[src/rtl/line_follow_drive.sv]
// rtl/line_follow_drive.sv - line-follow drive core: sensor thresholding, follow/node/lost/done FSM, dual H-bridge PWM (optional PIVOT_TURN_EN)
module line_follow_drive #(
  parameter int NUM_SENS      = 3,
  parameter int ADC_W         = 12,
  parameter int THRESH        = 1000,
  parameter int PWM_W         = 8,
  parameter int BASE_DUTY     = 200,
  parameter int TURN_DUTY     = 80,
  parameter int NODE_DEBOUNCE = 4,
  parameter int MAX_NODES     = 10,
  parameter int NODE_CNT_W    = 4,
  parameter int LOST_TIMEOUT  = 64
) (
  input  logic                      clk_3125KHz,
  input  logic                      rst_n,
  input  logic                      start,
  input  logic [NUM_SENS*ADC_W-1:0] sens_data,
  input  logic                      sens_valid,
  output logic                      in1,
  output logic                      in2,
  output logic                      in3,
  output logic                      in4,
  output logic                      pwm_A,
  output logic                      pwm_B,
  output logic [NODE_CNT_W-1:0]     node_counter,
  output logic                      node_detected,
  output logic                      finish
);

  localparam int CEN    = NUM_SENS / 2;
  localparam int DEB_W  = $clog2(NODE_DEBOUNCE + 1);
  localparam int LOST_W = $clog2(LOST_TIMEOUT + 1);

  localparam logic [PWM_W-1:0]      BASE      = PWM_W'(BASE_DUTY);
  localparam logic [PWM_W-1:0]      TURN      = PWM_W'(TURN_DUTY);
  localparam logic [NODE_CNT_W-1:0] MAX_N     = NODE_CNT_W'(MAX_NODES);
  localparam logic [DEB_W-1:0]      DEB_LAST  = DEB_W'(NODE_DEBOUNCE - 1);
  localparam logic [LOST_W-1:0]     LOST_MAX  = LOST_W'(LOST_TIMEOUT);
  localparam logic [LOST_W-1:0]     LOST_LAST = LOST_W'(LOST_TIMEOUT - 1);
  // direction pin patterns packed as {in1, in2, in3, in4}
  localparam logic [3:0]            DIR_FWD   = 4'b1010;
  localparam logic [3:0]            DIR_STOP  = 4'b0000;

  typedef enum logic [2:0] {S_IDLE, S_FOLLOW, S_NODE, S_LOST, S_DONE} state_t;

  state_t                 state;
  logic [3:0]             dir_q;
  logic [PWM_W-1:0]       tgt_l, tgt_r;
  logic [PWM_W-1:0]       duty_a, duty_b;
  logic [PWM_W-1:0]       pwm_cnt;
  logic                   stopped;
  logic [DEB_W-1:0]       deb_cnt;
  logic [LOST_W-1:0]      lost_cnt;

  logic [NUM_SENS-1:0]    line;
  logic                   left_on, right_on, all_on, none_on;
  logic [3:0]             st_dir;
  logic [PWM_W-1:0]       st_dl, st_dr;

  assign {in1, in2, in3, in4} = dir_q;

  // Threshold each channel and derive the steering command for this sample
  always_comb begin
    line = '0;
    for (int i = 0; i < NUM_SENS; i++) begin
      line[i] = (sens_data[i*ADC_W +: ADC_W] > ADC_W'(THRESH));
    end
    left_on  = |line[NUM_SENS-1:CEN+1];
    right_on = |line[CEN-1:0];
    all_on   = &line;
    none_on  = ~|line;
    st_dir   = DIR_FWD;
    st_dl    = BASE;
    st_dr    = BASE;
    if (left_on && !right_on) begin
      st_dl = TURN;
    end else if (right_on && !left_on) begin
      st_dr = TURN;
    end
`ifdef PIVOT_TURN_EN
    // a lone outermost sensor spins the inner wheel backwards for a tighter turn
    if (line == {1'b1, {(NUM_SENS-1){1'b0}}}) begin
      st_dir = 4'b0110;
      st_dl  = TURN;
      st_dr  = BASE;
    end else if (line == NUM_SENS'(1)) begin
      st_dir = 4'b1001;
      st_dl  = BASE;
      st_dr  = TURN;
    end
`endif
  end

  // Drive FSM: registered direction pins, target duties, node/lost bookkeeping
  always_ff @(posedge clk_3125KHz) begin
    if (!rst_n) begin
      state         <= S_IDLE;
      dir_q         <= DIR_STOP;
      tgt_l         <= '0;
      tgt_r         <= '0;
      stopped       <= 1'b1;
      node_counter  <= '0;
      node_detected <= 1'b0;
      finish        <= 1'b0;
      deb_cnt       <= '0;
      lost_cnt      <= '0;
    end else begin
      node_detected <= 1'b0;
      case (state)
        S_IDLE: begin
          dir_q   <= DIR_STOP;
          tgt_l   <= '0;
          tgt_r   <= '0;
          stopped <= 1'b1;
          if (start) begin
            node_counter <= '0;
            deb_cnt      <= '0;
            lost_cnt     <= '0;
            state        <= S_FOLLOW;
          end
        end
        S_FOLLOW: begin
          if (!start) begin
            state   <= S_IDLE;
            dir_q   <= DIR_STOP;
            tgt_l   <= '0;
            tgt_r   <= '0;
            stopped <= 1'b1;
          end else if (sens_valid) begin
            deb_cnt <= (all_on && deb_cnt != DEB_LAST) ? deb_cnt + 1'b1 : '0;
            if (none_on) begin
              // coast on the last command while the line is briefly out of view
              state    <= S_LOST;
              lost_cnt <= LOST_W'(1);
              if (LOST_TIMEOUT <= 1) begin
                dir_q   <= DIR_STOP;
                tgt_l   <= '0;
                tgt_r   <= '0;
                stopped <= 1'b1;
              end
            end else begin
              dir_q   <= st_dir;
              tgt_l   <= st_dl;
              tgt_r   <= st_dr;
              stopped <= 1'b0;
              if (all_on && deb_cnt == DEB_LAST) begin
                node_counter  <= (node_counter < MAX_N) ? node_counter + 1'b1 : node_counter;
                node_detected <= 1'b1;
                state         <= S_NODE;
              end
            end
          end
        end
        S_NODE: begin
          if (!start) begin
            state   <= S_IDLE;
            dir_q   <= DIR_STOP;
            tgt_l   <= '0;
            tgt_r   <= '0;
            stopped <= 1'b1;
          end else if (node_counter == MAX_N) begin
            state   <= S_DONE;
            finish  <= 1'b1;
            dir_q   <= DIR_STOP;
            tgt_l   <= '0;
            tgt_r   <= '0;
            stopped <= 1'b1;
          end else if (sens_valid && !all_on) begin
            // leaving the crossing re-arms the debounce so one node counts once
            state   <= S_FOLLOW;
            deb_cnt <= '0;
          end
        end
        S_LOST: begin
          if (!start) begin
            state   <= S_IDLE;
            dir_q   <= DIR_STOP;
            tgt_l   <= '0;
            tgt_r   <= '0;
            stopped <= 1'b1;
          end else if (sens_valid) begin
            if (none_on) begin
              if (lost_cnt != LOST_MAX) begin
                lost_cnt <= lost_cnt + 1'b1;
              end
              if (lost_cnt == LOST_LAST) begin
                dir_q   <= DIR_STOP;
                tgt_l   <= '0;
                tgt_r   <= '0;
                stopped <= 1'b1;
              end
            end else begin
              state    <= S_FOLLOW;
              lost_cnt <= '0;
              deb_cnt  <= '0;
              dir_q    <= st_dir;
              tgt_l    <= st_dl;
              tgt_r    <= st_dr;
              stopped  <= 1'b0;
            end
          end
        end
        S_DONE: begin
          finish  <= 1'b1;
          dir_q   <= DIR_STOP;
          tgt_l   <= '0;
          tgt_r   <= '0;
          stopped <= 1'b1;
        end
        default: state <= S_IDLE;
      endcase
    end
  end

  // Free-running PWM; duties change only at the period boundary unless stopping
  always_ff @(posedge clk_3125KHz) begin
    if (!rst_n) begin
      pwm_cnt <= '0;
      duty_a  <= '0;
      duty_b  <= '0;
    end else begin
      pwm_cnt <= pwm_cnt + 1'b1;
      if (stopped) begin
        duty_a <= '0;
        duty_b <= '0;
      end else if (pwm_cnt == '1) begin
        duty_a <= tgt_l;
        duty_b <= tgt_r;
      end
    end
  end

  // stopped masks the outputs in the same cycle the stop is commanded
  assign pwm_A = ~stopped & (pwm_cnt < duty_a);
  assign pwm_B = ~stopped & (pwm_cnt < duty_b);

endmodule

[config.mk]
export PLATFORM = asap7
export DESIGN_NAME = line_follow_drive
export DESIGN_NICKNAME = d
export VERILOG_FILES = /design/src/rtl/line_follow_drive.sv
export SDC_FILE = /design/constraint.sdc
export NUM_CORES = 1
export LEC_CHECK = 0
export ABC_AREA = 1
export BUFFER_PORTS_ARGS = -buffer_cell BUFx2_ASAP7_75t_R
export CAP_MARGIN = 20
export CORE_ASPECT_RATIO = 0.5
export CORE_MARGIN = 0.75
export CORE_UTILIZATION = 50
export CORNER = WC
export CTS_BUF_LIST = BUFx8_ASAP7_75t_R
export DETAILED_ROUTE_END_ITERATION = 8
export HOLD_SLACK_MARGIN = 6.0
export PLACE_DENSITY = 0.73
export SLEW_MARGIN = 20
export SYNTH_ARGS = -nofsm -noshare
export SYNTH_HDL_FRONTEND = slang
export SYNTH_SLANG_ARGS = --single-unit
export TNS_END_PERCENT = 30
[constraint.sdc]
# times in ps, capacitances in fF
create_clock -name clk_3125KHz -period 1050 [get_ports clk_3125KHz]
set_clock_uncertainty 15 [all_clocks]
set_input_delay 0 -clock clk_3125KHz [delete_from_list [all_inputs] [get_ports clk_3125KHz]]
set_output_delay 0 -clock clk_3125KHz [all_outputs]
set_load 2 [all_outputs]
Yosys cells after proc, flatten, opt, wreduce, memory -nomap -nowiden
Index checks and enable logic that the tools add are counted.
- flip-flop bits (word level): 64
- latch bits: 0
- bits in writable memories: 0
- bits in read-only memories: 0
- input bits: 40
- word-level logic and storage cells: 168
- memories kept: 0
- add/sub/neg operators: 4
- $mul: 0
- divide/modulo/power cells: 0
- $lt $le $gt $ge: 6
- equal/unequal tests: 33
- shift-type cells: 0
- mux-type cells: 82
- bitwise logic cells: 5
- reductions and logical operators: 25
- operators by type and width (cell ; count):
    $mux 8 ; 18
    $pmux 8 s4 ; 2
    $mux 3 ; 21
    $mux 4 ; 15
    $mux 7 ; 8
    $gt 12x10->1 const B ; 3
    $ne 2x2->1 const B ; 14
    $pmux 7 s3 ; 1
    $ne 3x3->1 const B ; 6
    $lt 8x8->1 ; 2
    $pmux 4 s4 ; 1
    $pmux 3 s5 ; 1
    $reduce_and 7->1 ; 2
    $ne 4x4->1 const B ; 3
    $pmux 3 s4 ; 1
    $mux 1 ; 11
    $reduce_and 10->1 ; 1
    $eq 3x2->1 const B ; 3
    $add 8x1->8 const B ; 1
    $eq 8x8->1 const B ; 1
    $pmux 4 s2 ; 1
    $reduce_and 8->1 ; 1
    $reduce_bool 4->1 ; 2
    $add 7x1->7 const B ; 1
    23 further kinds ; 35

Logic depth before layout (Yosys ltp)
Gate-level depths: netlist of run 1.
- depth after elaboration: 9
- mapped depth: 11

Worst setup path before layout of run 1
No wires, ideal clock.
- path type: reg-to-reg
- start: register lost_cnt[0]
- end: register stopped
- setup time: 10.9 ps
- arrival time: 447.8 ps
- data required time: 1024.1 ps
- setup slack: 576.3 ps
- cell stages (with the launch flop): 9
- period minus slack after synthesis: 473.7 ps
- path through: DFFHQNx1 > NOR2x1 > AND3x1 > INVx1 > OR4x2 > NAND3x1 > INVx2 > OAI21x1 > NAND3x1
- word-level cells in the longest chain between the ends: 3
- RTL lines (element ; RTL line ; text):
    start: declaration ; 53 ; logic [LOST_W-1:0] lost_cnt;
    start signal: assignment ; 184 ; lost_cnt <= lost_cnt + 1'b1;
    $eq 7x6->1 ; 186 ; if (lost_cnt == LOST_LAST) begin
    $ne 4x4->1 (no line) ; -- ;
    $reduce_and 6->1 (no line) ; -- ;
    end signal: assignment ; 180 ; stopped <= 1'b1;
    end signal: assignment ; 190 ; stopped <= 1'b1;
    end signal: assignment ; 199 ; stopped <= 1'b0;
    end: declaration ; 51 ; logic stopped;
No other way between the ends.
A chain may end at the register's enable or synchronous reset.

Final worst setup path of run 1
- start: register lost_cnt[0]
- end: register tgt_r[3]
- word-level cells in the longest chain between the ends: 3
- RTL lines (element ; RTL line ; text):
    $eq 7x6->1 ; 186 ;
    $ne 4x4->1 (no line) ; -- ;
    $reduce_and 6->1 (no line) ; -- ;
    end signal: assignment ; 144 ; tgt_r <= st_dr;
    end signal: assignment ; 198 ; tgt_r <= st_dr;
    end: declaration ; 48 ; logic [PWM_W-1:0] tgt_l, tgt_r;
No other way between the ends.

==> flow_metrics.tcl, run 1 <==
set metrics [dict create \
    outcome "complete, no violations" \
    crit_type "flop to flop" \
    post_dp_cell_area_um2 45.6 \
    synth_top_area_share_pct 26.8 \
    rsz0062_at_grt "false" \
    fin_cells 466 \
    synth_common_cells "67 x INVx1, 40 x NOR2x1, 38 x DFFHQNx1" \
    wl_per_cell_um 1.53 \
    netlist_top_cells_area "DFFHQNx1 27%, OAI21x1 9.3%, NOR2x1 8.5%, NAND2x1 7.8%, NAND3x1 7.8%" \
    vias 2980 \
    detail-route-antenna-nets 0 \
    maxCapViolCount 0 \
    holdWs_ps 11.0 \
    stdcell_area_um2 47.2 \
    drt_iter0_drc 36 \
    root_buffer "BUFx8" \
    start_kind "flop" \
    ios 52 \
    grtUsagem4_pct 2.94 \
    max_slew.worst_pin.slew_ps 167 \
    synth.avg_cell_area_um2 0.113 \
    viasPerCell 6.39 \
    synth.largest_area_cell "DFFHQNx1" \
    crit_arrival_ps 551 \
    grt_usage_pct 8.28 \
    n_antenna_cell 0 \
    grt_max_degree 18 \
    drt-total-wl_um 711 \
    synth_top_flop_cell "DFFHQNx1" \
    synth_seq_cells 38 \
    ys_types 30 \
    setup-tns-final_ps 0 \
    rows 23 \
    insertion_delay_ps 68 \
    fmax_mhz 1960 \
    cts_num_sinks 38 \
    cts_buffers 5 \
    yosysMostFrequentCell "INVx1" \
    coreArea_um2 79.5 \
    synth_async_sr_flop_share_pct 0 \
    reg2regPathDepth 8 \
    hold_class "primary input to flop" \
    grt_first_pass_wirelength_mm 1.22 \
    m2_usage_pct 17.6 \
    p_total_w 0.0000940 \
    cts.reportedPaths.clkPinSlew_ps 24 \
    hold_viol 0 \
    seq_area_frac_synth_pct 26.8 \
    path_max_fanout 7 \
    globalplace.congestion 0.594 \
    crit_required_ps 1092 \
    setup_viol 0 \
    syn_to_final_growth_pct 14.2 \
    leakagePower_nw 557 \
    gr-total-overflow 0 \
    cts_tree "done" \
    synth_warnings 1 \
    netlist_instances 366 \
    drive_gt1_share_pct 27.9 \
    vdd_drop_max_mv 0.839 \
    dp_hpwl_um 578 \
    fin_crit_ps 509 \
    timing.final.crit_share_pct 48.5 \
    fp.dieH_um 7.93 \
    cts_max_path_buffers 2 \
    hold_depth 4 \
    postCtsSetupBuffers 0 \
    ctsResizeCount 0 \
    portBuffers 49 \
    power.density_mw_per_mm2 1990 \
    layout.nets 459 \
    busiest_layer "M2" \
    dp_cells 453 \
    slew_violations 0 \
    drc 0 \
    initial_core_util_pct 52.0 \
    dr.pass1.iters 4 \
    nFillCells 417 \
    slew_headroom_pct 47.8 \
    dieArea_um2 114 \
    cts_max_level 2 \
    synth_area_um2 41.3 \
    die_w_um 14.4 \
    first_global_vias 2949 \
    use_m3_pct 17.3 \
    endpoint_kind "flop" \
]
repair_timing:
action | 4_1_cts | 5_1_grt
hold buffers | 5 | 0
endpoints found under the hold margin | 18 | 0
endpoints found under the setup margin | 0 | 0
routing by layer:
metal  routed length [um]  vias up
M7                      0        -
M5                     19        0
M3                    340      134
M1                      -     1272
M6                      0        0
M2                    294     1547
M4                     56       27
sequential cells by signal, indices dropped and copies added, names as in the netlist:
name	count
deb_cnt	3
duty_a	2
duty_b	3
finish	1
lost_cnt	7
node_counter	4
node_detected	1
pwm_cnt	8
state	3
stopped	1
tgt_l	2
tgt_r	3
through the flow:
stage	util, %	setup WS, ps
2_1_floorplan	-	576
3_3_place_gp	57.4	561
3_5_place_dp	57.4	547
4_1_cts	59.3	538
5_1_grt	59.3	519
6_report	59.3	541
layout make-up:
type | instances | area [um2] | share of cell area (%)
tie | 2 | 0.0875 | 0.186
tap | 46 | 1.34 | 2.84
multi-input combinational | 247 | 26.3 | 55.7
sequential | 38 | 11.1 | 23.5
clock inverter | 2 | 0.146 | 0.309
inverter | 70 | 3.16 | 6.71
timing repair buffer | 55 | 4.01 | 8.50
clock buffer | 6 | 1.05 | 2.23
kinds of logic after synthesis:
| logic type | after synthesis | share of synthesized area, % |
|---|---|---|
| and+or+nand+nor | 153 | 37.3 |
| AOI/OAI and AO/OA | 88 | 24.0 |
| buffers and inverters | 80 | 9.43 |
| DFF | 38 | 26.8 |
| xor gates and xnor gates | 6 | 2.33 |
| other | 1 | 0.106 |
path summary, 6_finish.rpt:
kind	from	to	slack, ps
worst max-delay path	lost_cnt[0]	tgt_r[3]	541
worst min-delay path	rst_n	node_counter[2]	11
worst max register to register	lost_cnt[0]	tgt_r[3]	541
worst min register to register	tgt_r[4]	tgt_r[4]	82
critical path, cell delays in order (launching register included):
cell and delay, ps:
DFFHQNx1 100, NOR2x1 37, AND3x1 55, INVx1 25
OR4x2 73, NAND3x1 77, INVx2 59, OAI21x1 35
AOI21x1 22
cells in the final DEF (no fill, tap or decap), drive strengths merged:
master / n
NOR2: 42
OA21: 10
AO22: 2
AND2: 23
OAI21: 33
AOI22: 2
AOI21: 25
AO21: 10
AND3: 15
TIELO: 2
INV: 72
BUF: 61
XOR2: 4
OR3: 4
AO32: 1
OR2: 2
NAND3: 20
OR5: 1
OR4: 3
AND4: 1
OA211: 5
DFFHQN: 38
NOR3: 3
NAND2: 39
XNOR2: 2
power by group:
part / leakage (nW) / internal [W] / total (W) / switching, W
sequential: 98.7 / 0.0000366 / 0.0000386 / 0.00000188
clock: 21.9 / 0.0000157 / 0.0000280 / 0.0000123
combinational: 436 / 0.0000110 / 0.0000275 / 0.0000161
(Power assumes the default switching activity.)
==> inputs of run 2 (changes only) <==
--- a/config.mk
+++ b/config.mk
@@ -15,7 +15,7 @@
 export CTS_BUF_LIST = BUFx8_ASAP7_75t_R
 export DETAILED_ROUTE_END_ITERATION = 8
 export HOLD_SLACK_MARGIN = 6.0
-export PLACE_DENSITY = 0.73
+export PLACE_DENSITY = 0.76
 export SLEW_MARGIN = 20
 export SYNTH_ARGS = -nofsm -noshare
 export SYNTH_HDL_FRONTEND = slang
==> constraint.sdc (replaced) <==
# times in ps, capacitances in fF
create_clock -name clk_3125KHz -period 450 [get_ports clk_3125KHz]
set_clock_uncertainty 15 [all_clocks]
set_input_delay 0 -clock clk_3125KHz [delete_from_list [all_inputs] [get_ports clk_3125KHz]]
set_output_delay 0 -clock clk_3125KHz [all_outputs]
set_load 2 [all_outputs]
==> flow_metrics.tcl, run 2 (synthesis gave the netlist of run 1 again) <==
set metrics [dict create \
    crit_type "flop to flop" \
    critPathSlowestCell "DFFHQNx1" \
    globalplace.congestion 0.604 \
    power.density_mw_per_mm2 4530 \
    gr-total-overflow 0 \
    pre_cts_ws_ps 4.35 \
    outcome "complete, no violations" \
    layout.nets 480 \
    timing.rr.start "state[2]" \
    die_w_um 14.4 \
    fin_crit_ps 435 \
    crit_required_ps 493 \
    timing.final.crit_share_pct 96.7 \
    start_kind "flop" \
    drive_gt1_share_pct 32.7 \
    slew_headroom_pct 53.6 \
    grt_max_degree 17 \
    path_max_fanout 4 \
    setup_viol 0 \
    multi_input_area_um2 26.5 \
    cpMostUsedCell "NAND2x1" \
    min-delay-start "start" \
    n_antenna_cell 0 \
    final_common_cell "BUFx2" \
    setup_ws_ps 14.7 \
    max_slew.worst_pin.slew_ps 149 \
    vdd_drop_max_mv 2.07 \
    viasPerCell 6.35 \
    rrSetupSlack_ps 15 \
    insertion_delay_ps 69 \
    fmax_mhz 2300 \
    largest-register "pwm_cnt" \
    cpPeakStageDelay_ps 95 \
    layout_common_cells "72 x BUFx2, 63 x INVx1, 39 x NOR2x1" \
    cts_num_sinks 38 \
    detail-route-antenna-nets 0 \
    nFillCells 396 \
    register_area_um2 11.1 \
    ios 52 \
    rr_endpoint "deb_cnt[1]" \
    root_buffer "BUFx8" \
    reg2regPathDepth 8 \
    grt_usage_pct 8.60 \
    largest_reg_flops 8 \
    crit_family "simple AND/OR/NAND/NOR gates" \
    cts_buffers 5 \
    drc 0 \
    vias 3087 \
    portBuffers 49 \
    cp_cell_sequence "BUFx2 -> AND3x1 -> INVx1 -> OA211x2 -> NAND2x1 -> NOR2x1 -> NAND2x1 -> AOI21x1" \
    whs_endpoint "state[2]" \
    maxCapViolCount 0 \
    cts_max_path_buffers 2 \
    leakagePower_nw 596 \
    syn_to_final_growth_pct 18.8 \
    holdWs_ps 17.0 \
    slew_violations 0 \
    grt_first_pass_wirelength_mm 1.25 \
    first_global_vias 3113 \
    endpoint_kind "flop" \
    coreArea_um2 79.5 \
    path_buf_inv 2 \
    cts.reportedPaths.clkPinSlew_ps 23 \
    dp_hpwl_um 613 \
    hold_class "primary input to flop" \
    initial_core_util_pct 52.0 \
    cts_tree "done" \
    cts_max_level 2 \
    fp.dieH_um 7.93 \
    hold_viol 0 \
    drt_iter0_drc 46 \
    dr.pass1.iters 4 \
    crit_arrival_ps 478 \
    reg.largest.list "pwm_cnt x8, lost_cnt x7, node_counter x4" \
    drt-total-wl_um 744 \
    hold_depth 4 \
    rows 23 \
    dieArea_um2 114 \
    wl_per_cell_um 1.53 \
    p_total_w 0.000222 \
]
-- run 2: stage by stage --
stage               TNS, ps  util [%]  cells  area, um2
floorplan             -19.9         -    367       41.5
global placement          0      59.1    470       47.0
detailed placement        0      59.1    470       47.0
CTS                  -0.303      60.9    480       48.4
global route          -1.59      61.7    486       49.1
finish                    0      61.7    486       49.1
-- run 2: worst reg2reg max path, stage by stage (launching register included) --
cell      delay [ps]
DFFHQNx1          95
BUFx2             47
AND3x1            43
INVx1             27
OA211x2           55
NAND2x1           48
NOR2x1            48
NAND2x1           28
AOI21x1           17
-- run 2: cell type report --
type / instances / area share [%]
clock buffers: 6 / 2.14
multi-input cells: 247 / 54.1
well taps: 46 / 2.73
inverters: 70 / 6.63
repair buffers: 76 / 11.5
clock inverters: 1 / 0.149
flip-flops and latches: 38 / 22.6
tie cells: 2 / 0.178
-- run 2: what timing repair did --
| action | CTS | global route |
|---|---|---|
| resized for setup | 1 | 6 |
| pin swaps | 0 | 3 |
| endpoints found under the hold margin | 9 | 0 |
| endpoints found under the setup margin | 3 | 21 |
| setup buffers | 0 | 6 |
| hold buffers | 3 | 0 |
-- run 2: worst max path at each step --
stage / start / end / slack [ps] / cells past startpoint
final: state[2] / deb_cnt[1] / 15 / 8
after global routing: pwm_cnt[0] / duty_a[4] / -2 / 10
after CTS: pwm_cnt[1] / duty_a[4] / -0.3 / 10
after detailed placement: lost_cnt[2] / tgt_l[4] / 4 / 8
after global placement: pwm_cnt[1] / duty_a[4] / 13 / 10
after floorplan: pwm_cnt[0] / duty_a[4] / -6 / 11
-- run 2: report_power, final --
part / internal (W) / switching [W] / leakage, nW
registers: 0.0000854 / 0.00000315 / 98.7
clock network: 0.0000361 / 0.0000270 / 20.9
logic: 0.0000295 / 0.0000405 / 476
total: 0.000151 / 0.0000707 / 596
-- run 2: routing by layer --
metal  vias to the layer above  GRT usage (%)  routed length, um
M7                           -              0                  0
M6                           0              0                  0
M5                           4           2.95                 23
M4                          35           2.94                 58
M3                         158           18.6                381
M2                        1578           17.1                279
M1                        1312              -                  -
==> inputs of run 3 (changes only) <==
==> constraint.sdc (replaced) <==
# times in ps, capacitances in fF
create_clock -name clk_3125KHz -period 450 [get_ports clk_3125KHz]
set_clock_uncertainty 15 [all_clocks]
set_input_delay 90 -clock clk_3125KHz [delete_from_list [all_inputs] [get_ports clk_3125KHz]]
set_output_delay 90 -clock clk_3125KHz [all_outputs]
set_load 2 [all_outputs]
==> flow_metrics.tcl, run 3 (synthesis gave the netlist of run 1 again) <==
set metrics [dict create \
    outcome "finished, violations left" \
    violations "setup timing" \
    whs_endpoint "state[0]" \
    die_w_um 14.4 \
    fp.dieH_um 7.93 \
    wl_m3_um 373 \
    grt_usage_pct 8.72 \
    viasPerCell 6.26 \
    timing.final.crit_share_pct 105 \
    root_buffer "BUFx8" \
    coreArea_um2 79.5 \
    fin_cells 503 \
    crit_type "flop to primary output" \
    cp_cell_sequence "INVx2 -> OR3x1 -> AO22x2 -> AOI22x1 -> AO21x1 -> AND2x2 -> BUFx6f" \
    globalplace.congestion 0.607 \
    layout_common_cells "80 x BUFx2, 63 x INVx1, 40 x NOR2x1" \
    drt-m2-wl_um 282 \
    drt_iter0_drc 36 \
    drive_gt1_share_pct 35.4 \
    timing.rr.start "lost_cnt[0]" \
    path_buf_inv 2 \
    grt_first_pass_wirelength_mm 1.30 \
    hold_viol 0 \
    slew_headroom_pct 66.0 \
    crit_required_ps 345 \
    hold_depth 3 \
    dp_cells 489 \
    stdcell_area_um2 50.8 \
    setup-tns-final_ps -47.7 \
    dr.pass1.iters 4 \
    cts_num_sinks 38 \
    setup_viol 2 \
    fmax_mhz 2110 \
    crit_arrival_ps 369 \
    portBuffers 49 \
    detail-route-antenna-nets 0 \
    rr_endpoint "stopped" \
    highest_layer "M5" \
    final_common_cell "BUFx2" \
    rows 23 \
    rrSetupSlack_ps 17 \
    reg2regPathDepth 8 \
    cts_max_path_buffers 2 \
    largest_reg_flops 8 \
    leakagePower_nw 650 \
    vdd_drop_max_mv 1.92 \
    cts_max_level 2 \
    start_kind "flop" \
    insertion_delay_ps 68 \
    hold_class "primary input to flop" \
    dieArea_um2 114 \
    rsz0062_at_grt "true" \
    wl_m4_um 64 \
    layout.nets 496 \
    first_global_vias 3205 \
    cts_tree "done" \
    nFillCells 381 \
    cts_hold_buf 0 \
    critPathSlowestCell "DFFHQNx1" \
    vias 3147 \
    cts.reportedPaths.clkPinSlew_ps 24 \
    largest-register "pwm_cnt" \
    ios 52 \
    syn_to_final_growth_pct 23.1 \
    initial_core_util_pct 52.0 \
    cpPeakStageDelay_ps 92 \
    drt-total-wl_um 742 \
    reg.largest.list "pwm_cnt x8, lost_cnt x7, node_counter x4" \
    power.density_mw_per_mm2 4480 \
    wl_per_cell_um 1.48 \
    slew_violations 0 \
    dp_hpwl_um 625 \
    cts_buffers 5 \
    gr-total-overflow 0 \
    n_antenna_cell 0 \
    post_dp_cell_area_um2 48.8 \
    max_slew.worst_pin.slew_ps 109 \
    path_max_fanout 3 \
    endpoint_kind "primary output" \
    min-delay-start "rst_n" \
    grt_max_degree 16 \
    crit_family "flip-flops" \
    maxCapViolCount 0 \
    setup_ws_ps -24.1 \
    fin_crit_ps 474 \
    drc 0 \
]
==> run 3: cell count changes in the layout (fill, tap and decap cells not counted), sizes merged <==
cell / delta
BUF: +16
INV: +1
==> run 3: tightest hold or removal path: stages <==
cell and delay, ps:
BUFx2 27, INVx1 34, AOI21x1 21
==> run 3: how the worst max path moves through the flow <==
stage	start	end	slack, ps	cells past startpoint
2_1_floorplan	sens_data[31]	lost_cnt[6]	-24	10
3_3_place_gp	sens_data[5]	node_counter[3]	-11	10
3_5_place_dp	sens_data[5]	node_counter[3]	-20	10
4_1_cts	pwm_cnt[5]	pwm_A	-27	7
5_1_grt	pwm_cnt[5]	pwm_A	-38	7
6_report	pwm_cnt[5]	pwm_A	-24	7
==> run 3: cell type report <==
| type | instances | area, um2 | share of cell area (%) |
|---|---|---|---|
| Clock buffer | 6 | 1.05 | 2.07 |
| Clock inverter | 2 | 0.146 | 0.287 |
| Tie cell | 2 | 0.0875 | 0.172 |
| Tap cell | 46 | 1.34 | 2.64 |
| Inverter | 70 | 3.24 | 6.37 |
| Multi-Input combinational cell | 247 | 26.5 | 52.2 |
| Timing Repair Buffer | 92 | 7.35 | 14.5 |
| Sequential cell | 38 | 11.1 | 21.8 |
==> run 3: what timing repair did <==
item                       in CTS  in global routing
setup buffers                   3                  3
pin swaps                       4                  2
gates resized for setup         6                  5
setup endpoints to repair       2                 16
==> run 3: power breakdown <==
part           internal, W  switching [W]   total, W
Sequential       0.0000854     0.00000332  0.0000888
Clock            0.0000368      0.0000284  0.0000652
Combinational    0.0000322      0.0000409  0.0000737
==> run 3: stage by stage <==
stage	worst slack (ps)	utilization, %	total power, W	hold WS, ps
CTS	-26.7	63.4	0.000228	69.7
global route	-37.5	64.0	0.000235	75.1
floorplan	-23.9	-	0.000144	75.8
finish	-24.1	64.0	0.000228	69.1
global placement	-10.8	61.4	0.000163	78.0
detailed placement	-20.5	61.4	0.000165	78.8
==> run 3: metal layers <==
metal / up-vias / global-route usage, %
M1: 1345 / -
M6: 0 / 0
M7: - / 0
M4: 35 / 2.52
M5: 0 / 2.39
M3: 155 / 19.6
M2: 1612 / 17.5
